This run uses the ASAP7 PDK with modified .lib files. The gates' delay, capacitance and power values were changed, so the results differ from those of the original ASAP7. The other PDK files (.lef, .gds, wire RC) are unchanged.

[src/rtl/scan_chain_ctrl_if.sv]
// ============================================================================
//  Module      : scan_chain_ctrl_if
//  Description : Signal bundle between the scan chain controller, the
//                pattern source and the scan chain it drives.
//                Optional compare ports exist only when SCAN_CMP_EN is
//                defined.
//  Revision    : 1.0 - initial release
// ============================================================================
`default_nettype none

interface scan_chain_ctrl_if #(
  parameter int CHAIN_LEN = 8
);

  logic                 start;
  logic [CHAIN_LEN-1:0] pat_in;
  logic                 so;
  logic                 se;
  logic                 si;
  logic                 busy;
  logic                 done;
  logic [CHAIN_LEN-1:0] resp_out;
`ifdef SCAN_CMP_EN
  logic [CHAIN_LEN-1:0] exp_in;
  logic                 mismatch;
`endif

`ifdef SCAN_CMP_EN
  // Tester environment side: pattern source plus the chain tail.
  modport master (
    output start, pat_in, so, exp_in,
    input  se, si, busy, done, resp_out, mismatch
  );

  // Controller side.
  modport slave (
    input  start, pat_in, so, exp_in,
    output se, si, busy, done, resp_out, mismatch
  );
`else
  // Tester environment side: pattern source plus the chain tail.
  modport master (
    output start, pat_in, so,
    input  se, si, busy, done, resp_out
  );

  // Controller side.
  modport slave (
    input  start, pat_in, so,
    output se, si, busy, done, resp_out
  );
`endif

endinterface : scan_chain_ctrl_if

`default_nettype wire

[src/rtl/scan_chain_ctrl.sv]
// ============================================================================
//  Module      : scan_chain_ctrl
//  Description : Tester-side scan chain driver. Shifts a parallel pattern
//                into the chain MSB first, issues one capture cycle, then
//                unloads the chain tail into a parallel response register.
//                Optional feature macro SCAN_CMP_EN adds an expected-response
//                input and a registered mismatch flag.
//  Revision    : 1.0 - initial release
// ============================================================================
`default_nettype none

module scan_chain_ctrl #(
  parameter int CHAIN_LEN = 8,
  parameter int CNT_W     = 4
) (
  input  wire logic         clk,
  input  wire logic         rst,
  scan_chain_ctrl_if.slave  bus
);

  // --------------------------------------------------------------------------
  // State encoding
  // --------------------------------------------------------------------------
  localparam logic [2:0] c_IDLE    = 3'd0;
  localparam logic [2:0] c_SHIFT   = 3'd1;
  localparam logic [2:0] c_CAPTURE = 3'd2;
  localparam logic [2:0] c_UNLOAD  = 3'd3;
  localparam logic [2:0] c_DONE_ST = 3'd4;

  // Terminal count for both the shift and the unload phase.
  localparam logic [CNT_W-1:0] c_LAST = CNT_W'(CHAIN_LEN - 1);

  // --------------------------------------------------------------------------
  // Declarations
  // --------------------------------------------------------------------------
  logic [2:0]           r_state;
  logic [2:0]           w_state_next;
  logic [CNT_W-1:0]     r_cnt;
  logic [CNT_W-1:0]     w_cnt_next;
  logic [CHAIN_LEN-1:0] r_shadow;
  logic [CHAIN_LEN-1:0] r_resp;
  logic [CHAIN_LEN-1:0] w_resp_next;
  logic [CHAIN_LEN-1:0] r_resp_out;
  logic                 r_se;
  logic                 r_si;
  logic                 r_busy;
  logic                 r_done;

  logic                 w_last;
  logic                 w_accept;
  logic                 w_shift_adv;
  logic                 w_unload;
  logic                 w_unload_last;

  assign w_last        = (r_cnt == c_LAST);
  assign w_accept      = (r_state == c_IDLE) && bus.start;
  assign w_shift_adv   = (r_state == c_SHIFT) && !w_last;
  assign w_unload      = (r_state == c_UNLOAD);
  assign w_unload_last = w_unload && w_last;

  // --------------------------------------------------------------------------
  // Response shift path. SO is sampled before the chain moves, entering at
  // bit 0, so the first sample ends up in bit CHAIN_LEN-1.
  // --------------------------------------------------------------------------
  generate
    if (CHAIN_LEN == 1) begin : g_resp_single
      assign w_resp_next = bus.so;
    end else begin : g_resp_multi
      assign w_resp_next = {r_resp[CHAIN_LEN-2:0], bus.so};
    end
  endgenerate

  // Next-state and counter decode for the load/capture/unload sequence.
  always_comb begin
    w_state_next = r_state;
    w_cnt_next   = r_cnt;
    case (r_state)
      c_IDLE: begin
        if (bus.start) begin
          w_state_next = c_SHIFT;
          w_cnt_next   = '0;
        end
      end
      c_SHIFT: begin
        if (w_last) begin
          w_state_next = c_CAPTURE;
          w_cnt_next   = '0;
        end else begin
          w_cnt_next   = r_cnt + 1'b1;
        end
      end
      c_CAPTURE: begin
        w_state_next = c_UNLOAD;
        w_cnt_next   = '0;
      end
      c_UNLOAD: begin
        if (w_last) begin
          w_state_next = c_DONE_ST;
          w_cnt_next   = '0;
        end else begin
          w_cnt_next   = r_cnt + 1'b1;
        end
      end
      c_DONE_ST: begin
        w_state_next = c_IDLE;
        w_cnt_next   = '0;
      end
      default: begin
        w_state_next = c_IDLE;
        w_cnt_next   = '0;
      end
    endcase
  end

  // State and bit counter registers.
  always_ff @(posedge clk or posedge rst) begin
    if (rst) begin
      r_state <= c_IDLE;
      r_cnt   <= '0;
    end else begin
      r_state <= w_state_next;
      r_cnt   <= w_cnt_next;
    end
  end

  // Pattern shadow: latched at acceptance, then shifted left so that its MSB
  // always holds the next bit to present on SI.
  always_ff @(posedge clk or posedge rst) begin
    if (rst) begin
      r_shadow <= '0;
    end else if (w_accept) begin
      r_shadow <= bus.pat_in << 1;
    end else if (w_shift_adv) begin
      r_shadow <= r_shadow << 1;
    end
  end

  // Registered scan-side and status outputs, decoded from the next state.
  always_ff @(posedge clk or posedge rst) begin
    if (rst) begin
      r_se   <= 1'b0;
      r_si   <= 1'b0;
      r_busy <= 1'b0;
      r_done <= 1'b0;
    end else begin
      r_se   <= (w_state_next == c_SHIFT) || (w_state_next == c_UNLOAD);
      r_busy <= (w_state_next != c_IDLE);
      r_done <= (w_state_next == c_DONE_ST);
      if (w_accept) begin
        r_si <= bus.pat_in[CHAIN_LEN-1];
      end else if (w_shift_adv) begin
        r_si <= r_shadow[CHAIN_LEN-1];
      end else begin
        r_si <= 1'b0;
      end
    end
  end

  // Response accumulation during unload, published on the final sample.
  always_ff @(posedge clk or posedge rst) begin
    if (rst) begin
      r_resp     <= '0;
      r_resp_out <= '0;
    end else if (w_unload) begin
      r_resp <= w_resp_next;
      if (w_last) begin
        r_resp_out <= w_resp_next;
      end
    end
  end

`ifdef SCAN_CMP_EN
  logic [CHAIN_LEN-1:0] r_exp_shadow;
  logic                 r_mismatch;

  // Expected response latched alongside the pattern; flag updated with DONE.
  always_ff @(posedge clk or posedge rst) begin
    if (rst) begin
      r_exp_shadow <= '0;
      r_mismatch   <= 1'b0;
    end else begin
      if (w_accept) begin
        r_exp_shadow <= bus.exp_in;
      end
      if (w_unload_last) begin
        r_mismatch <= |(w_resp_next ^ r_exp_shadow);
      end
    end
  end

  assign bus.mismatch = r_mismatch;
`endif

  // --------------------------------------------------------------------------
  // Output mapping
  // --------------------------------------------------------------------------
  assign bus.se       = r_se;
  assign bus.si       = r_si;
  assign bus.busy     = r_busy;
  assign bus.done     = r_done;
  assign bus.resp_out = r_resp_out;

endmodule : scan_chain_ctrl

`default_nettype wire

[src/flat_wrapper.sv]
// flat-port wrapper written by rule: the top's interface ports become plain ports
module scan_chain_ctrl_flat 
#(
  parameter int CHAIN_LEN = 8,
  parameter int CNT_W     = 4
)
  (clk, rst, bus_start, bus_pat_in, bus_so, bus_se, bus_si, bus_busy, bus_done, bus_resp_out);
  scan_chain_ctrl_if #(.CHAIN_LEN(CHAIN_LEN)) bus_i ();
  input  wire logic clk;
  input  wire logic rst;
  input wire logic [$bits(bus_i.start)-1:0] bus_start;
  input wire logic [$bits(bus_i.pat_in)-1:0] bus_pat_in;
  input wire logic [$bits(bus_i.so)-1:0] bus_so;
  output wire logic [$bits(bus_i.se)-1:0] bus_se;
  output wire logic [$bits(bus_i.si)-1:0] bus_si;
  output wire logic [$bits(bus_i.busy)-1:0] bus_busy;
  output wire logic [$bits(bus_i.done)-1:0] bus_done;
  output wire logic [$bits(bus_i.resp_out)-1:0] bus_resp_out;
  assign bus_i.start = bus_start;
  assign bus_i.pat_in = bus_pat_in;
  assign bus_i.so = bus_so;
  assign bus_se = bus_i.se;
  assign bus_si = bus_i.si;
  assign bus_busy = bus_i.busy;
  assign bus_done = bus_i.done;
  assign bus_resp_out = bus_i.resp_out;
  scan_chain_ctrl #(.CHAIN_LEN(CHAIN_LEN), .CNT_W(CNT_W)) u_core (.clk(clk), .rst(rst), .bus(bus_i));
endmodule
[config.mk]
export PLATFORM = asap7
export DESIGN_NAME = scan_chain_ctrl_flat
export DESIGN_NICKNAME = d
export VERILOG_FILES = /design/src/rtl/scan_chain_ctrl_if.sv /design/src/rtl/scan_chain_ctrl.sv /design/src/flat_wrapper.sv
export SDC_FILE = /design/constraint.sdc
export NUM_CORES = 1
export LEC_CHECK = 0
export ABC_AREA = 1
export BUFFER_PORTS_ARGS = -buffer_cell BUFx2_ASAP7_75t_R
export CAP_MARGIN = 20
export CORE_MARGIN = 0.75
export CORE_UTILIZATION = 40
export CORNER = TC
export DETAILED_ROUTE_END_ITERATION = 10
export GPL_TIMING_DRIVEN = 0
export PLACE_DENSITY = 0.66
export SLEW_MARGIN = 20
export SYNTH_ARGS = -nofsm -noshare
export SYNTH_HDL_FRONTEND = slang
export SYNTH_SLANG_ARGS = --single-unit
export TC_NLDM_LIB_FILES = /design/modified/asap7sc7p5t_AO_RVT_TT_nldm_211120.lib /design/modified/asap7sc7p5t_INVBUF_RVT_TT_nldm_220122.lib /design/modified/asap7sc7p5t_OA_RVT_TT_nldm_211120.lib /design/modified/asap7sc7p5t_SIMPLE_RVT_TT_nldm_211120.lib /design/modified/asap7sc7p5t_SEQ_RVT_TT_nldm_220123.lib
[constraint.sdc]
# times in ps, capacitances in fF
create_clock -name clk -period 130 [get_ports clk]
set_input_delay 6.5 -clock clk [delete_from_list [all_inputs] [get_ports clk]]
set_output_delay 6.5 -clock clk [all_outputs]
set_load 1 [all_outputs]
[asap7_excerpts/config.mk]
# Excerpt of asap7/config.mk
# A value set with ?= is a default, which the design's own settings replace.
export DONT_USE_CELLS          = *x1p*_ASAP7* *xp*_ASAP7*
export DONT_USE_CELLS          += SDF* ICG*
export IO_PLACER_H             ?= M4
export IO_PLACER_V             ?= M5
export MIN_ROUTING_LAYER       ?= M2
export MIN_CLK_ROUTING_LAYER   ?= M4
export MAX_ROUTING_LAYER       ?= M7
[asap7_excerpts/tech.lef]
# Excerpt of asap7/lef/asap7_tech_1x_201209.lef
LAYER M1
  TYPE ROUTING ;
  DIRECTION VERTICAL ;
  PITCH 0.036 ;
  WIDTH 0.018 ;
END M1
LAYER M2
  TYPE ROUTING ;
  DIRECTION HORIZONTAL ;
  WIDTH 0.018 ;
  PITCH 0.045 0.036 ;
END M2
LAYER M3
  TYPE ROUTING ;
  DIRECTION VERTICAL ;
  PITCH 0.036 ;
  WIDTH 0.018 ;
END M3
LAYER M4
  TYPE ROUTING ;
  DIRECTION HORIZONTAL ;
  PITCH 0.048 ;
  WIDTH 0.024 ;
END M4
LAYER M5
  TYPE ROUTING ;
  DIRECTION VERTICAL ;
  PITCH 0.048 ;
  WIDTH 0.024 ;
END M5
LAYER M6
  TYPE ROUTING ;
  DIRECTION HORIZONTAL ;
  PITCH 0.064 ;
  WIDTH 0.032 ;
END M6
LAYER M7
  TYPE ROUTING ;
  DIRECTION VERTICAL ;
  PITCH 0.064 ;
  WIDTH 0.032 ;
  TYPE ROUTING ;
  DIRECTION VERTICAL ;
END M7
# Excerpt of asap7/lef/asap7sc7p5t_28_R_1x_220121a.lef
SITE asap7sc7p5t
  CLASS CORE ;
  SIZE 0.054 BY 0.270 ;
END asap7sc7p5t
[asap7_excerpts/setRC.tcl]
# Excerpt of asap7/setRC.tcl
# Resistance in kohm and capacitance in fF, per um of wire. Final timing uses extracted values instead.
set_layer_rc -layer M2 -resistance 4.62311E-02 -capacitance 1.84542E-01
set_layer_rc -layer M3 -resistance 3.63251E-02 -capacitance 1.53955E-01
set_layer_rc -layer M4 -resistance 2.03083E-02 -capacitance 1.89434E-01
set_layer_rc -layer M5 -resistance 1.93005E-02 -capacitance 1.71593E-01
set_layer_rc -layer M6 -resistance 1.18619E-02 -capacitance 1.76146E-01
set_layer_rc -layer M7 -resistance 1.25311E-02 -capacitance 1.47030E-01
set_wire_rc -signal -resistance 3.23151E-02 -capacitance 1.73323E-01
set_wire_rc -clock -resistance 5.13971E-02 -capacitance 1.44549E-01
[asap7_excerpts/modified/cells.lib]
/* modified .lib: these are not the original PDK's values */
/* An excerpt, not the whole library; the values are the modified ones that the flow read. It holds,
   for a selection of cell families, the type with the most total area after synthesis (run 1). Some
   cells of the worst setup path after synthesis (run 1) are included. Some of that path's arcs have
   their delay table, with only the index points near the path's slews and loads. Where several
   tables fit an arc's edges, the slowest sets its delay; tables that set no delay on this path are
   left out. Further tables are examples, with their first few index points only. All files have the
   units and conditions of the first. Everything else is left out. */
/* /design/modified/asap7sc7p5t_AO_RVT_TT_nldm_211120.lib (modified) */
library (asap7sc7p5t_AO_RVT_TT_nldm_211120) {
  delay_model : table_lookup;
  capacitive_load_unit (1,ff);
  leakage_power_unit : "1pW";
  time_unit : "1ps";
  voltage_unit : "1V";
  input_threshold_pct_fall : 50;
  input_threshold_pct_rise : 50;
  nom_voltage : 0.7;
  output_threshold_pct_fall : 50;
  output_threshold_pct_rise : 50;
  slew_lower_threshold_pct_fall : 10;
  slew_lower_threshold_pct_rise : 10;
  slew_upper_threshold_pct_fall : 90;
  slew_upper_threshold_pct_rise : 90;
  lu_table_template (delay_template_7x7_x1) {
    variable_1 : input_net_transition;
    variable_2 : total_output_net_capacitance;
  }
  cell (AOI21x1_ASAP7_75t_R) {
    area : 0.11664;
    leakage_power () {
      value : 130.768;
    }
    pin (Y) {
      direction : output;
      function : "(!A1 * !B) + (!A2 * !B)";
      timing () {
        related_pin : "B";
        timing_sense : negative_unate;
        timing_type : combinational;
        when : "(A1 * !A2)";
        cell_rise (delay_template_7x7_x1) {
          index_1 ("20, 40");
          index_2 ("5.76, 11.52");
          values ( \
            "20.5442, 33.7552", \
            "24.4882, 37.6116" \
          );
        }
      }
    }
    pin (A1) {
      direction : input;
      capacitance : 1.25715;
    }
    pin (A2) {
      direction : input;
      capacitance : 1.08852;
    }
    pin (B) {
      direction : input;
      capacitance : 1.28184;
    }
  }
}
/* /design/modified/asap7sc7p5t_INVBUF_RVT_TT_nldm_220122.lib (modified) */
library (asap7sc7p5t_INVBUF_RVT_TT_nldm_211120) {
  lu_table_template (delay_template_7x7_x1) {
    variable_1 : input_net_transition;
    variable_2 : total_output_net_capacitance;
  }
  cell (BUFx12f_ASAP7_75t_R) {
    area : 0.26244;
    leakage_power () {
      value : 474.756;
    }
    pin (Y) {
      direction : output;
      function : "A";
      timing () {
        related_pin : "A";
        timing_sense : positive_unate;
        timing_type : combinational;
        cell_rise (delay_template_7x7_x1) {
          index_1 ("5, 10");
          index_2 ("5.76, 11.52, 23.04");
          values ( \
            "8.35241, 9.77636, 12.2495", \
            "9.32855, 10.7509, 13.2267" \
          );
        }
      }
    }
    pin (A) {
      direction : input;
      capacitance : 3.04574;
    }
  }
  cell (INVx1_ASAP7_75t_R) {
    area : 0.04374;
    leakage_power () {
      value : 25.5794;
    }
    pin (Y) {
      direction : output;
      function : "!A";
      timing () {
        related_pin : "A";
        timing_sense : negative_unate;
        timing_type : combinational;
        cell_rise (delay_template_7x7_x1) {
          index_1 ("5, 10, 20");
          index_2 ("0.72, 1.44, 2.88");
          values ( \
            "5.04222, 7.18411, 11.3701", \
            "6.35053, 8.47961, 12.6384", \
            "8.46304, 11.1461, 15.4502" \
          );
        }
      }
    }
    pin (A) {
      direction : input;
      capacitance : 0.843102;
    }
  }
}
/* /design/modified/asap7sc7p5t_OA_RVT_TT_nldm_211120.lib (modified) */
library (asap7sc7p5t_OA_RVT_TT_nldm_211120) {
  lu_table_template (delay_template_7x7_x1) {
    variable_1 : input_net_transition;
    variable_2 : total_output_net_capacitance;
  }
  cell (OAI22x1_ASAP7_75t_R) {
    area : 0.1458;
    leakage_power () {
      value : 151.312;
    }
    pin (Y) {
      direction : output;
      function : "(!A1 * !A2) + (!B1 * !B2)";
      timing () {
        related_pin : "A1";
        timing_sense : negative_unate;
        timing_type : combinational;
        cell_rise (delay_template_7x7_x1) {
          index_1 ("5, 10");
          index_2 ("0.72, 1.44, 2.88");
          values ( \
            "7.12363, 9.16292, 13.1447", \
            "7.98302, 10.0284, 14.0427" \
          );
        }
      }
    }
    pin (A1) {
      direction : input;
      capacitance : 1.38065;
    }
    pin (A2) {
      direction : input;
      capacitance : 1.55858;
    }
    pin (B1) {
      direction : input;
      capacitance : 1.26258;
    }
    pin (B2) {
      direction : input;
      capacitance : 1.44711;
    }
  }
}
/* /design/modified/asap7sc7p5t_SIMPLE_RVT_TT_nldm_211120.lib (modified) */
library (asap7sc7p5t_SIMPLE_RVT_TT_nldm_211120) {
  lu_table_template (delay_template_7x7_x1) {
    variable_1 : input_net_transition;
    variable_2 : total_output_net_capacitance;
  }
  power_lut_template (power_template_7x7_x1) {
    variable_1 : input_transition_time;
    variable_2 : total_output_net_capacitance;
  }
  cell (NAND2x1_ASAP7_75t_R) {
    area : 0.08748;
    leakage_power () {
      value : 69.339;
    }
    pin (Y) {
      direction : output;
      function : "(!A) + (!B)";
      timing () {
        related_pin : "A";
        timing_sense : negative_unate;
        timing_type : combinational;
        cell_rise (delay_template_7x7_x1) {
          index_1 ("5, 10, 20, 40, 80");
          index_2 ("0.72, 1.44, 2.88, 5.76");
          values ( \
            "5.18855, 6.67065, 9.5614, 15.2922", \
            "6.04625, 7.577, 10.4581, 16.1931", \
            "7.87535, 9.37725, 12.2941, 18.0288", \
            "10.6657, 12.6601, 16.0726, 21.8608", \
            "14.5956, 17.4237, 21.9761, 29.1734" \
          );
        }
      }
      timing () {
        related_pin : "B";
        timing_sense : negative_unate;
        timing_type : combinational;
        cell_fall (delay_template_7x7_x1) {
          index_1 ("40, 80, 160");
          index_2 ("0.72, 1.44");
          values ( \
            "6.45185, 8.4496", \
            "7.99055, 10.6939", \
            "9.6351, 13.3103" \
          );
        }
      }
      internal_power () {
        related_pin : "B";
        rise_power (power_template_7x7_x1) {
          index_1 ("5, 10");
          index_2 ("0.72, 1.44");
          values ( \
            "0.191956, 0.199592", \
            "0.184404, 0.190387" \
          );
        }
      }
    }
    pin (A) {
      direction : input;
      capacitance : 1.00999;
    }
    pin (B) {
      direction : input;
      capacitance : 1.01014;
    }
  }
  cell (NOR2x1_ASAP7_75t_R) {
    area : 0.08748;
    leakage_power () {
      value : 68.9328;
    }
    pin (Y) {
      direction : output;
      function : "(!A * !B)";
      internal_power () {
        related_pin : "B";
        rise_power (power_template_7x7_x1) {
          index_1 ("5, 10, 20");
          index_2 ("0.72, 1.44, 2.88");
          values ( \
            "0.383176, 0.390686, 0.396082", \
            "0.371028, 0.382583, 0.385788", \
            "0.362687, 0.368844, 0.375685" \
          );
        }
      }
    }
    pin (A) {
      direction : input;
      capacitance : 1.13154;
    }
    pin (B) {
      direction : input;
      capacitance : 1.14941;
    }
  }
  cell (NOR3x2_ASAP7_75t_R) {
    area : 0.2916;
    pin (Y) {
      direction : output;
      function : "(!A * !B * !C)";
      timing () {
        related_pin : "A";
        timing_sense : negative_unate;
        timing_type : combinational;
        cell_fall (delay_template_7x7_x1) {
          index_1 ("20, 40");
          index_2 ("2.88, 5.76, 11.52, 23.04");
          values ( \
            "8.05129, 10.4712, 15.2288, 24.5548", \
            "10.474, 13.6836, 18.5873, 27.837" \
          );
        }
      }
    }
    pin (A) {
      direction : input;
      capacitance : 3.00902;
    }
    pin (B) {
      direction : input;
      capacitance : 2.94268;
    }
    pin (C) {
      direction : input;
      capacitance : 2.71458;
    }
  }
  cell (OR3x1_ASAP7_75t_R) {
    area : 0.08748;
    leakage_power () {
      value : 65.1991;
    }
    pin (Y) {
      direction : output;
      function : "(A) + (B) + (C)";
      timing () {
        related_pin : "A";
        timing_sense : positive_unate;
        timing_type : combinational;
        cell_rise (delay_template_7x7_x1) {
          index_1 ("5, 10");
          index_2 ("0.72, 1.44, 2.88");
          values ( \
            "7.98282, 9.819, 13.3084", \
            "8.98824, 10.8209, 14.3159" \
          );
        }
      }
    }
    pin (A) {
      direction : input;
      capacitance : 0.556018;
    }
    pin (B) {
      direction : input;
      capacitance : 0.519878;
    }
    pin (C) {
      direction : input;
      capacitance : 0.520147;
    }
  }
  cell (TIEHIx1_ASAP7_75t_R) {
    area : 0.04374;
    leakage_power () {
      value : 0.455953;
    }
    pin (H) {
      direction : output;
      function : "1";
    }
  }
  cell (XNOR2x2_ASAP7_75t_R) {
    area : 0.16038;
    leakage_power () {
      value : 172.672;
    }
    pin (Y) {
      direction : output;
      function : "(A * B) + (!A * !B)";
      timing () {
        related_pin : "A";
        timing_sense : positive_unate;
        timing_type : combinational;
        when : "B";
        cell_rise (delay_template_7x7_x1) {
          index_1 ("5, 10");
          index_2 ("1.44, 2.88");
          values ( \
            "16.5346, 19.3251", \
            "17.4064, 20.1965" \
          );
        }
      }
    }
    pin (A) {
      direction : input;
      capacitance : 1.08937;
    }
    pin (B) {
      direction : input;
      capacitance : 1.05319;
    }
  }
}
/* /design/modified/asap7sc7p5t_SEQ_RVT_TT_nldm_220123.lib (modified) */
library (asap7sc7p5t_SEQ_RVT_TT_nldm_220123) {
  lu_table_template (delay_template_7x7) {
    variable_1 : input_net_transition;
    variable_2 : total_output_net_capacitance;
  }
  power_lut_template (passive_power_template_7x1) {
    variable_1 : input_transition_time;
  }
  cell (DFFASRHQNx1_ASAP7_75t_R) {
    area : 0.37908;
    leakage_power () {
      value : 225.073;
    }
    pin (QN) {
      direction : output;
      function : "IQN";
      timing () {
        related_pin : "CLK";
        timing_sense : non_unate;
        timing_type : rising_edge;
        cell_fall (delay_template_7x7) {
          index_1 ("5, 10");
          index_2 ("5.76, 11.52");
          values ( \
            "59.6775, 75.6724", \
            "60.9571, 76.9556" \
          );
        }
      }
    }
    pin (CLK) {
      direction : input;
      capacitance : 0.629543;
      internal_power () {
        when : "(!D * !RESETN * !SETN * !QN)";
        rise_power (passive_power_template_7x1) {
          index_1 ("5, 10");
          values ( \
            "0.349788, 0.345981" \
          );
        }
      }
    }
    pin (D) {
      direction : input;
      capacitance : 0.763883;
    }
    pin (RESETN) {
      direction : input;
      capacitance : 1.00611;
    }
    pin (SETN) {
      direction : input;
      capacitance : 1.46805;
    }
    ff (IQN,IQNN) {
      clear : "!SETN";
      clocked_on : "CLK";
      next_state : "!D";
      preset : "!RESETN";
    }
  }
}
(results with the modified .lib)
== The excerpt's cells in the synthesized netlist (run 1) ==
{| class="wikitable"
|+ Instances and area
! library cell !! count !! total area (µm²)
|-
| DFFASRHQNx1 || 31 || 11.751
|-
| NAND2x1 || 50 || 4.374
|-
| NOR2x1 || 19 || 1.662
|-
| INVx1 || 31 || 1.356
|-
| AOI21x1 || 11 || 1.283
|-
| NOR3x2 || 1 || 0.292
|-
| OAI22x1 || 2 || 0.292
|-
| BUFx12f || 1 || 0.262
|-
| XNOR2x2 || 1 || 0.160
|-
| OR3x1 || 1 || 0.087
|-
| TIEHIx1 || 1 || 0.044
|-
| other types (10) || 22 || 2.581
|-
| all cells || 171 || 24.144
|}

== Cell delays on the worst setup path before layout (run 1) ==
No wires, ideal clock.

* Kind: reg-to-reg
* Clock arrival at the launching flip-flop: 0.0 ps

{| class="wikitable"
|+ Arc by arc
! library cell !! timing arc !! edge in and out !! input slew (ps) !! fanout !! output load (fF) !! arc delay (ps)
|-
| DFFASRHQNx1 || CLK -> QN || rise -> fall || 0.0 || 5 || 6.48 || 60.4
|-
| NAND2x1 || A -> Y || fall -> rise || 45.0 || 2 || 4.16 || 19.5
|-
| NOR3x2 || A -> Y || rise -> fall || 24.4 || 9 || 9.36 || 14.2
|-
| AOI21x1 || B -> Y || fall -> rise || 22.1 || 9 || 9.43 || 29.4
|-
| NAND2x1 || B -> Y || rise -> fall || 51.3 || 1 || 0.97 || 7.7
|-
| NAND2x1 || A -> Y || fall -> rise || 9.2 || 1 || 0.76 || 6.0
|}

* Data arrival time: 137.1 ps
* Data required time: 116.3 ps
* Path slack: -20.8 ps

(results with the modified .lib)
==> results of run 1 <==
-- cells by family (layout without fill, tap and decap cells) --
group / after synthesis / in the layout / synth area share, %
xor+xnor: 2 / 2 / 1.329
buf+inv: 35 / 125 / 7.669
flops: 31 / 31 / 48.67
other cells: 1 / 31 / 0.1812
simple gates: 78 / 78 / 30.92
compound gates: 24 / 24 / 11.23
-- path summary, 6_finish.rpt --
check / from / end / slack [ps] / cells past startpoint
max in group asynchronous: rst / u_core.r_cnt[2]$_DFFE_PP0P_ / 79 / 4
min in group asynchronous: rst / u_core.bus.resp_out[0]$_DFFE_PP0P_ / 3 / 3
worst min-delay path: bus_pat_in[7] / u_core.bus.si$_DFF_PP0_ / 1 / 5
worst max register to register: u_core.bus.se$_DFF_PP0_ / u_core.bus.resp_out[3]$_DFFE_PP0P_ / -4 / 8
worst max-delay path: u_core.bus.se$_DFF_PP0_ / u_core.bus.resp_out[3]$_DFFE_PP0P_ / -4 / 8
worst min register to register: u_core.bus.resp_out[1]$_DFFE_PP0P_ / u_core.bus.resp_out[1]$_DFFE_PP0P_ / 41 / 1
-- area by class of cell --
type,count,area (um2),area share [%]
plain buffers,2,0.5249,1.460
clock buffers,6,0.4811,1.338
clock inverters,2,0.1312,0.3650
inverters,33,1.575,4.380
multi-input cells,104,11.39,31.67
flip-flops and latches,31,11.75,32.68
well taps,56,1.633,4.542
tie cells,31,1.356,3.771
repair buffers,82,7.115,19.79
-- critical path: cells and delay by family, from the launching register on --
kind | cells | cell delay (ps)
compound gates | 1 | 7
flops | 1 | 47
buf+inv | 3 | 31
simple gates | 4 | 32
-- layer usage --
metal  vias to the layer above  global-route usage, %
M1                         712                      -
M2                         906                  13.90
M7                           -                      0
M6                           0                      0
M3                          59                  12.63
M5                           0                  2.475
M4                          17                  2.268
-- state kept, by name, indices dropped and copies added, names as in the netlist --
| signal | count |
|---|---|
| u_core.r_state | 1 |
| u_core.bus.se | 1 |
| u_core.r_resp | 7 |
| u_core.r_cnt | 4 |
| u_core.bus.resp_out | 8 |
| u_core.bus.busy | 1 |
| u_core.bus.done | 1 |
| u_core.bus.si | 1 |
| u_core.r_shadow | 7 |
-- Yosys cell counts (all sizes together) --
library cell	instances	area (um2)
XNOR2	1	0.1604
NAND3	2	0.3208
NAND2	52	4.666
NOR3	1	0.2916
INV	33	1.516
OAI21	1	0.1166
XOR2	1	0.1604
AOI21	11	1.283
BUF	2	0.3353
NOR2	22	2.100
OR3	1	0.08748
DFFASRHQN	31	11.75
OAI22	2	0.2916
TIEHI	1	0.04374
AO21	9	0.7873
AO31	1	0.2333
-- through the flow --
| step | std cells | util, % | setup WS, ps | total power [mW] | area (um2) |
|---|---|---|---|---|---|
| after floorplan | 201 | - | -18.55 | 1.275 | 25.56 |
| after global routing | 347 | 61.59 | -8.006 | 2.050 | 35.95 |
| final | 347 | 61.59 | -4.347 | 1.981 | 35.95 |
| after detailed placement | 282 | 49.95 | -30.68 | 1.408 | 29.16 |
| after CTS | 339 | 59.47 | -3.861 | 1.898 | 34.72 |
| after global placement | 280 | 49.45 | -30.31 | 1.400 | 28.87 |
-- power breakdown --
part	internal (mW)	switching [mW]
Combinational	0.605	0.521
Sequential	0.556	0.0896
Clock	0.0807	0.129
-- repair_timing --
| item | 4_1_cts | 5_1_grt |
|---|---|---|
| gates cloned | 2 | 0 |
| endpoints found under the setup margin | 30 | 26 |
| hold buffers | 22 | 0 |
| resized for setup | 13 | 8 |
| endpoints found under the hold margin | 19 | 0 |
| pin swaps | 8 | 7 |
| setup buffers | 25 | 8 |
==> results.json, run 1 <==
{
  "clk_path_buf_depth": 2,
  "vdd_ir_drop_max_mv": 10.34,
  "top_layer": "M5",
  "nets": 302,
  "gp_congestion": 0.5328,
  "cts_htree_levels": 2,
  "ioPinCount": 24,
  "clock-root-buffer": "BUFx2",
  "core_area_um2": 58.38,
  "die_height_um": 9.269,
  "relSlewSlack_pct": 69.63,
  "syn_area_um2": 24.14,
  "leakagePower_nw": 19.37,
  "final_common_cell": "BUFx2",
  "fillers": 331,
  "crit_top_cell": "NAND2x2",
  "num_vias": 1694,
  "clkSlewWorstSetupHoldPaths_ps": 21,
  "violations": "setup timing",
  "cp_max_fo": 5,
  "wl_m3_um": 210,
  "critPathCaptureType": "register",
  "finalSetupViolCount": 21,
  "ant_nets": 0,
  "drcViolationCount": 0,
  "hold_ws_ps": 1.498,
  "max_stage_delay_ps": 47,
  "status": "finished, violations left",
  "cts_tree": "done",
  "row_count": 28,
  "cts-buffers-inserted": 5,
  "first_iter_violations": 10,
  "min_path_type": "in -> reg",
  "worst_pin_slew_ps": 97.18,
  "area_growth_syn_to_layout_pct": 48.92,
  "ys_types": 21,
  "skew_ps": 3.642,
  "min_period_ps": 134.3,
  "cp.arrival_ps": 151,
  "report.final.slew_viol_count": 0,
  "vias_per_cell": 4.882,
  "first_global_vias": 1616,
  "max-cap-violations": 0,
  "hpwl_um": 252.8,
  "syn_inst": 171,
  "die_w_um": 9.269,
  "wire_per_inst_um": 1.190,
  "dr.pass1.iters": 3,
  "rsz0062_at_grt": "yes",
  "overflow": 0,
  "layout_common_cells": "49 x BUFx2, 45 x NAND2x1, 31 x DFFASRHQNx1, 31 x TIEHIx1, 28 x INVx1",
  "dr_wl_m4_um": 26,
  "io_buffers": 23,
  "cts.sinks": 31,
  "timing.final.crit_share_pct": 103.3,
  "synth_seq_cells": 31,
  "grt_pass1_wl_um": 695,
  "fmax_ghz": 7.443,
  "initial_utilization_pct": 41.36,
  "grt_usage_pct": 6.385,
  "finalSetupTns_ps": -50.68,
  "die-area_um2": 85.91,
  "m2Wirelength_um": 165,
  "cp_slowest_cell": "DFFASRHQNx1",
  "setup_ws_ps": -4.347,
  "worstPathRequired_ps": 146,
  "num_antenna_cells": 0,
  "cp-start-kind": "register",
  "worst-setup-path-type": "reg -> reg",
  "clock_latency_ps": 31,
  "grt_max_degree": 12,
  "finalHoldViolations": 0,
  "syn_avg_cell_area_um2": 0.1412,
  "yosysSeqAreaShare_pct": 48.67,
  "ys_warn_count": 1,
  "crit_chain": "BUFx3, INVx4, NAND2x2, NOR2x2, NAND2x2, BUFx6f, NOR2x1, AOI21x1",
  "routed_wl_um": 413,
  "drive_above_1_share_pct": 41.24,
  "power_density_nw_per_um2": 55110
}
No activity file was read; power rests on OpenSTA's default activity.
==> inputs of run 2 (changes only) <==
- HOLD_SLACK_MARGIN: not set -> 6.0
(results with the modified .lib)
==> run 2 against run 1 <==
Compared with the run above:
- largest power group unchanged
- die area unchanged
- register-to-register slack about the same
- non-clock buffer count increased by 2
- largest cell class unchanged
- the run still ends with setup timing unresolved
==> results.json, run 2 (synthesis gave the netlist of run 1 again) <==
{
  "seq_power_share_pct": 32.7,
  "clock-root-buffer": "BUFx2",
  "grt_usage_pct": 6.410,
  "finalHoldViolations": 0,
  "vias_per_cell": 4.817,
  "cts_htree_levels": 2,
  "first_global_vias": 1632,
  "switchingPower_uw": 737.0,
  "clkPwrFrac_pct": 10.7,
  "power.internal_mw": 1.231,
  "wire_per_inst_um": 1.178,
  "combPwrFrac_pct": 56.6,
  "cts-buffers-inserted": 5,
  "fmax_ghz": 7.421,
  "ant_nets": 0,
  "die_height_um": 9.269,
  "setup_ws_ps": -4.761,
  "clkSlewWorstSetupHoldPaths_ps": 22,
  "violations": "setup timing",
  "final_common_cell": "BUFx2",
  "die_w_um": 9.269,
  "initial_utilization_pct": 41.36,
  "hpwl_um": 252.8,
  "finalSetupTns_ps": -45.50,
  "die-area_um2": 85.91,
  "area_growth_syn_to_layout_pct": 49.70,
  "fillers": 321,
  "cts.sinks": 31,
  "drcViolationCount": 0,
  "worst_pin_slew_ps": 97.02,
  "worst-setup-path-type": "reg -> reg",
  "relSlewSlack_pct": 69.68,
  "ioPinCount": 24,
  "overflow": 0,
  "clock_latency_ps": 30,
  "clk_path_buf_depth": 2,
  "core_area_um2": 58.38,
  "min_path_type": "in -> reg",
  "num_vias": 1681,
  "cp_max_fo": 5,
  "power_density_nw_per_um2": 54440,
  "reg2regPathDepth": 7,
  "grt_pass1_wl_um": 699,
  "report.final.slew_viol_count": 0,
  "cp-start-kind": "register",
  "leakagePower_nw": 19.54,
  "drive_above_1_share_pct": 41.98,
  "first_iter_violations": 18,
  "status": "finished, violations left",
  "max-cap-violations": 0,
  "gp_congestion": 0.5328,
  "rsz0062_at_grt": "yes",
  "num_antenna_cells": 0,
  "io_buffers": 23,
  "grt_max_degree": 12,
  "holdPathStages": 7,
  "vdd_ir_drop_max_mv": 10.29,
  "layout_common_cells": "52 x BUFx2, 45 x NAND2x1, 31 x DFFASRHQNx1, 31 x TIEHIx1, 28 x INVx1",
  "sw_frac_of_total_pct": 37.45,
  "row_count": 28,
  "largest_reg_flops": 8,
  "cp.arrival_ps": 152,
  "total_power_mw": 1.968,
  "finalSetupViolCount": 22,
  "routed_wl_um": 411,
  "dr.pass1.iters": 3,
  "timing.final.crit_share_pct": 103.7,
  "min_period_ps": 134.8,
  "cts_tree": "done",
  "nets": 304,
  "worstPathRequired_ps": 147,
  "hold_ws_ps": 7.247,
  "critPathCaptureType": "register",
  "skew_ps": 3.370
}
## run 2: routing by layer
layer | routed length [um] | vias to the layer above | global-route usage (%)
M4 | 25 | 17 | 2.268
M6 | 0 | 0 | 0
M1 | - | 716 | -
M3 | 205 | 50 | 12.74
M5 | 11 | 0 | 2.475
M2 | 168 | 898 | 13.90
M7 | 0 | - | 0
## run 2: power groups by stage
stage	logic, mW	clock network (mW)	registers (mW)
floorplan	0.605	0	0.670
global placement	0.720	0	0.680
detailed placement	0.727	0	0.681
CTS	1.04	0.212	0.645
global route	1.16	0.221	0.651
finish	1.11	0.210	0.643
## run 2: worst paths after layout
check,startpoint,to,slack [ps]
max,u_core.bus.done$_DFF_PP0_,u_core.bus.resp_out[0]$_DFFE_PP0P_,-5
max reg2reg,u_core.bus.done$_DFF_PP0_,u_core.bus.resp_out[0]$_DFFE_PP0P_,-5
min in group asynchronous,rst,u_core.bus.resp_out[0]$_DFFE_PP0P_,12
min reg2reg,u_core.bus.resp_out[1]$_DFFE_PP0P_,u_core.bus.resp_out[1]$_DFFE_PP0P_,41
min,bus_pat_in[3],u_core.r_shadow[4]$_DFFE_PP0P_,7
max in group asynchronous,rst,u_core.r_cnt[2]$_DFFE_PP0P_,70
## run 2: repair_timing
item | 4_1_cts | 5_1_grt
gates resized for setup | 13 | 9
setup buffers | 25 | 7
hold buffers | 25 | 0
setup endpoints to repair | 30 | 26
pin swaps | 8 | 8
cloned | 2 | 0
endpoints found under the hold margin | 19 | 0
## run 2: area by class of cell
type / instances / area [um2] / share of cell area, %
Tap cell: 56 / 1.633 / 4.518
Clock buffer: 6 / 0.4811 / 1.331
Multi-Input combinational cell: 104 / 11.45 / 31.67
Clock inverter: 2 / 0.1312 / 0.3630
Inverter: 33 / 1.575 / 4.357
Tie cell: 31 / 1.356 / 3.752
Timing Repair Buffer: 84 / 7.246 / 20.05
Sequential cell: 31 / 11.75 / 32.51
Buffer: 2 / 0.5249 / 1.452
## run 2: worst max-delay path, stage by stage, from the launching register on
cell and delay [ps]:
DFFASRHQNx1 55, BUFx3 14, NAND2x2 8, NOR2x2 7, NAND2x2 12, BUFx6f 13
NOR2x2 4, AOI21x1 6
## run 2: per-stage QoR
| stage | worst slack [ps] | cell area (um2) | std cells | utilization (%) |
|---|---|---|---|---|
| after global placement | -30.31 | 28.87 | 280 | 49.45 |
| after global routing | -7.758 | 36.14 | 349 | 61.91 |
| after floorplan | -18.55 | 25.56 | 201 | - |
| after detailed placement | -30.68 | 29.16 | 282 | 49.95 |
| final | -4.761 | 36.14 | 349 | 61.91 |
| after CTS | -3.861 | 34.93 | 342 | 59.84 |
==> inputs of run 3 (changes only) <==
- PLACE_DENSITY: 0.66 -> 0.63
- clock period: 130 -> 160 ps (I/O delays scaled with it)
(results with the modified .lib)
==> run 3 against run 2 <==
Compared with the run above:
- the flow now finishes without violations
- maximum frequency decreased by 13%
- cell area decreased by 9.8%
- clock skew decreased by 0.41 ps
- critical path depth unchanged
- clock power decreased by 20%
- combinational power decreased by 35%
- non-clock buffer count decreased by 22
- sequential power decreased by 20%
- final cell count decreased by 6.3%
- clock-buffer cell count unchanged
- first-iteration DRC count decreased by 100%
- core utilization decreased by 6.0 points
- critical path type unchanged
- largest cell class unchanged
- highest routed layer unchanged
==> results.json, run 3 (synthesis gave the netlist of run 1 again) <==
{
  "final_util_pct": 55.87,
  "min_path_type": "in -> reg",
  "cp_slowest_cell": "DFFASRHQNx1",
  "max-cap-violations": 0,
  "worstHoldStart": "bus_pat_in[3]",
  "dr_wl_m4_um": 17,
  "hold_ws_ps": 8.237,
  "rsz0062_at_grt": "no",
  "io_buffers": 23,
  "worst-setup-path-type": "reg -> reg",
  "placed_cell_area_um2": 29.06,
  "min_period_ps": 154.8,
  "ant_nets": 0,
  "startpoint": "u_core.bus.done$_DFF_PP0_",
  "layout_common_cells": "57 x BUFx2, 49 x NAND2x1, 31 x INVx1, 31 x DFFASRHQNx1, 31 x TIEHIx1",
  "num_antenna_cells": 0,
  "dr.pass1.iters": 1,
  "hpwl_um": 266.6,
  "cts.sinks": 31,
  "finalSetupViolCount": 0,
  "pre_cts_ws_ps": -3.093,
  "final_common_cell": "BUFx2",
  "row_count": 28,
  "crit_top_cell": "NAND2x1",
  "critPathCaptureType": "register",
  "finalHoldViolations": 0,
  "gp_congestion": 0.5028,
  "clock_latency_ps": 30,
  "power_density_nw_per_um2": 43120,
  "worst_pin_slew_ps": 68.04,
  "report.final.slew_viol_count": 0,
  "routed_wl_um": 381,
  "fmax_ghz": 6.460,
  "num_vias": 1671,
  "m2Wirelength_um": 161,
  "die_height_um": 9.269,
  "max_stage_delay_ps": 59,
  "drive_above_1_share_pct": 31.00,
  "fillers": 334,
  "grt_max_degree": 14,
  "grt_usage_pct": 6.030,
  "setup_ws_ps": 5.193,
  "core_area_um2": 58.38,
  "nets": 282,
  "r2r-start": "u_core.bus.done$_DFF_PP0_",
  "drcViolationCount": 0,
  "worstPathRequired_ps": 177,
  "die-area_um2": 85.91,
  "initial_utilization_pct": 41.36,
  "relSlewSlack_pct": 78.74,
  "crit_chain": "INVx3, NOR2x1, NAND2x1, NAND2x1, NAND2x1, NAND2x1, NAND2x1",
  "fin_area_um2": 32.62,
  "first_iter_violations": 0,
  "area_growth_syn_to_layout_pct": 35.09,
  "cts_htree_levels": 2,
  "grt_pass1_wl_um": 664,
  "total_power_mw": 1.406,
  "cp_max_fo": 8,
  "die_w_um": 9.269,
  "wl_m3_um": 190,
  "overflow": 0,
  "clkSlewWorstSetupHoldPaths_ps": 22,
  "cts-buffers-inserted": 5,
  "ioPinCount": 24,
  "first_global_vias": 1605,
  "clk_path_buf_depth": 2,
  "status": "finished, final reports clean",
  "regArea_um2": 11.75,
  "leakagePower_nw": 15.55,
  "multi_input_area_um2": 10.56,
  "vdd_ir_drop_max_mv": 8.310,
  "cp.arrival_ps": 172,
  "timing.final.crit_share_pct": 96.75,
  "vias_per_cell": 5.110,
  "cp-start-kind": "register",
  "skew_ps": 2.959,
  "cts_tree": "done",
  "wire_per_inst_um": 1.165,
  "largest_reg_flops": 8,
  "clock-root-buffer": "BUFx2"
}
run 3: final cells by class:
class                           count  area share [%]
Sequential cell                    31           36.03
Multi-Input combinational cell    104           32.36
Timing Repair Buffer               62           14.89
Tap cell                           56           5.007
Inverter                           33           4.649
Tie cell                           31           4.157
Clock buffer                        6           1.475
Buffer                              2           1.028
Clock inverter                      2          0.4023
run 3: where the power goes:
group | total [mW] | switching (mW) | internal [mW]
Combinational | 0.724 | 0.377 | 0.347
Sequential | 0.514 | 0.0621 | 0.451
Clock | 0.169 | 0.103 | 0.0656
run 3: timing repair:
| item | CTS | global route |
|---|---|---|
| pin swaps | 0 | 0 |
| gates cloned | 0 | 0 |
| endpoints found under the hold margin | 17 | 0 |
| resized for setup | 0 | 1 |
| endpoints found under the setup margin | 8 | 2 |
| setup buffers | 5 | 4 |
| hold buffers | 28 | 0 |
run 3: per-layer routing:
layer | up-vias | part of all wire, % | GRT usage (%)
M4 | 22 | 4.5 | 2.268
M3 | 50 | 50 | 12.45
M1 | 673 | - | -
M5 | 0 | 2.9 | 2.129
M6 | 0 | 0 | 0
M2 | 926 | 42 | 12.56
M7 | - | 0 | 0
run 3: through the flow:
stage	setup TNS, ps	std cells
floorplan	0	201
global placement	-9.457	280
detailed placement	-18.84	282
CTS	0	323
global route	0	327
finish	0	327
run 3: path summary, 6_finish.rpt:
kind,to,slack (ps),depth (start not counted)
max,u_core.r_shadow[5]$_DFFE_PP0P_,5,7
min,u_core.r_shadow[4]$_DFFE_PP0P_,8,7
max reg2reg,u_core.r_shadow[5]$_DFFE_PP0P_,5,7
min reg2reg,u_core.bus.resp_out[4]$_DFFE_PP0P_,41,1
max in group asynchronous,u_core.r_cnt[2]$_DFFE_PP0P_,88,7
min in group asynchronous,u_core.bus.resp_out[1]$_DFFE_PP0P_,14,5
run 3: critical path, delay by kind of cell, from the launching register on:
family	cells	cell delay (ps)
flops	1	59
buf+inv	1	21
simple gates	6	58
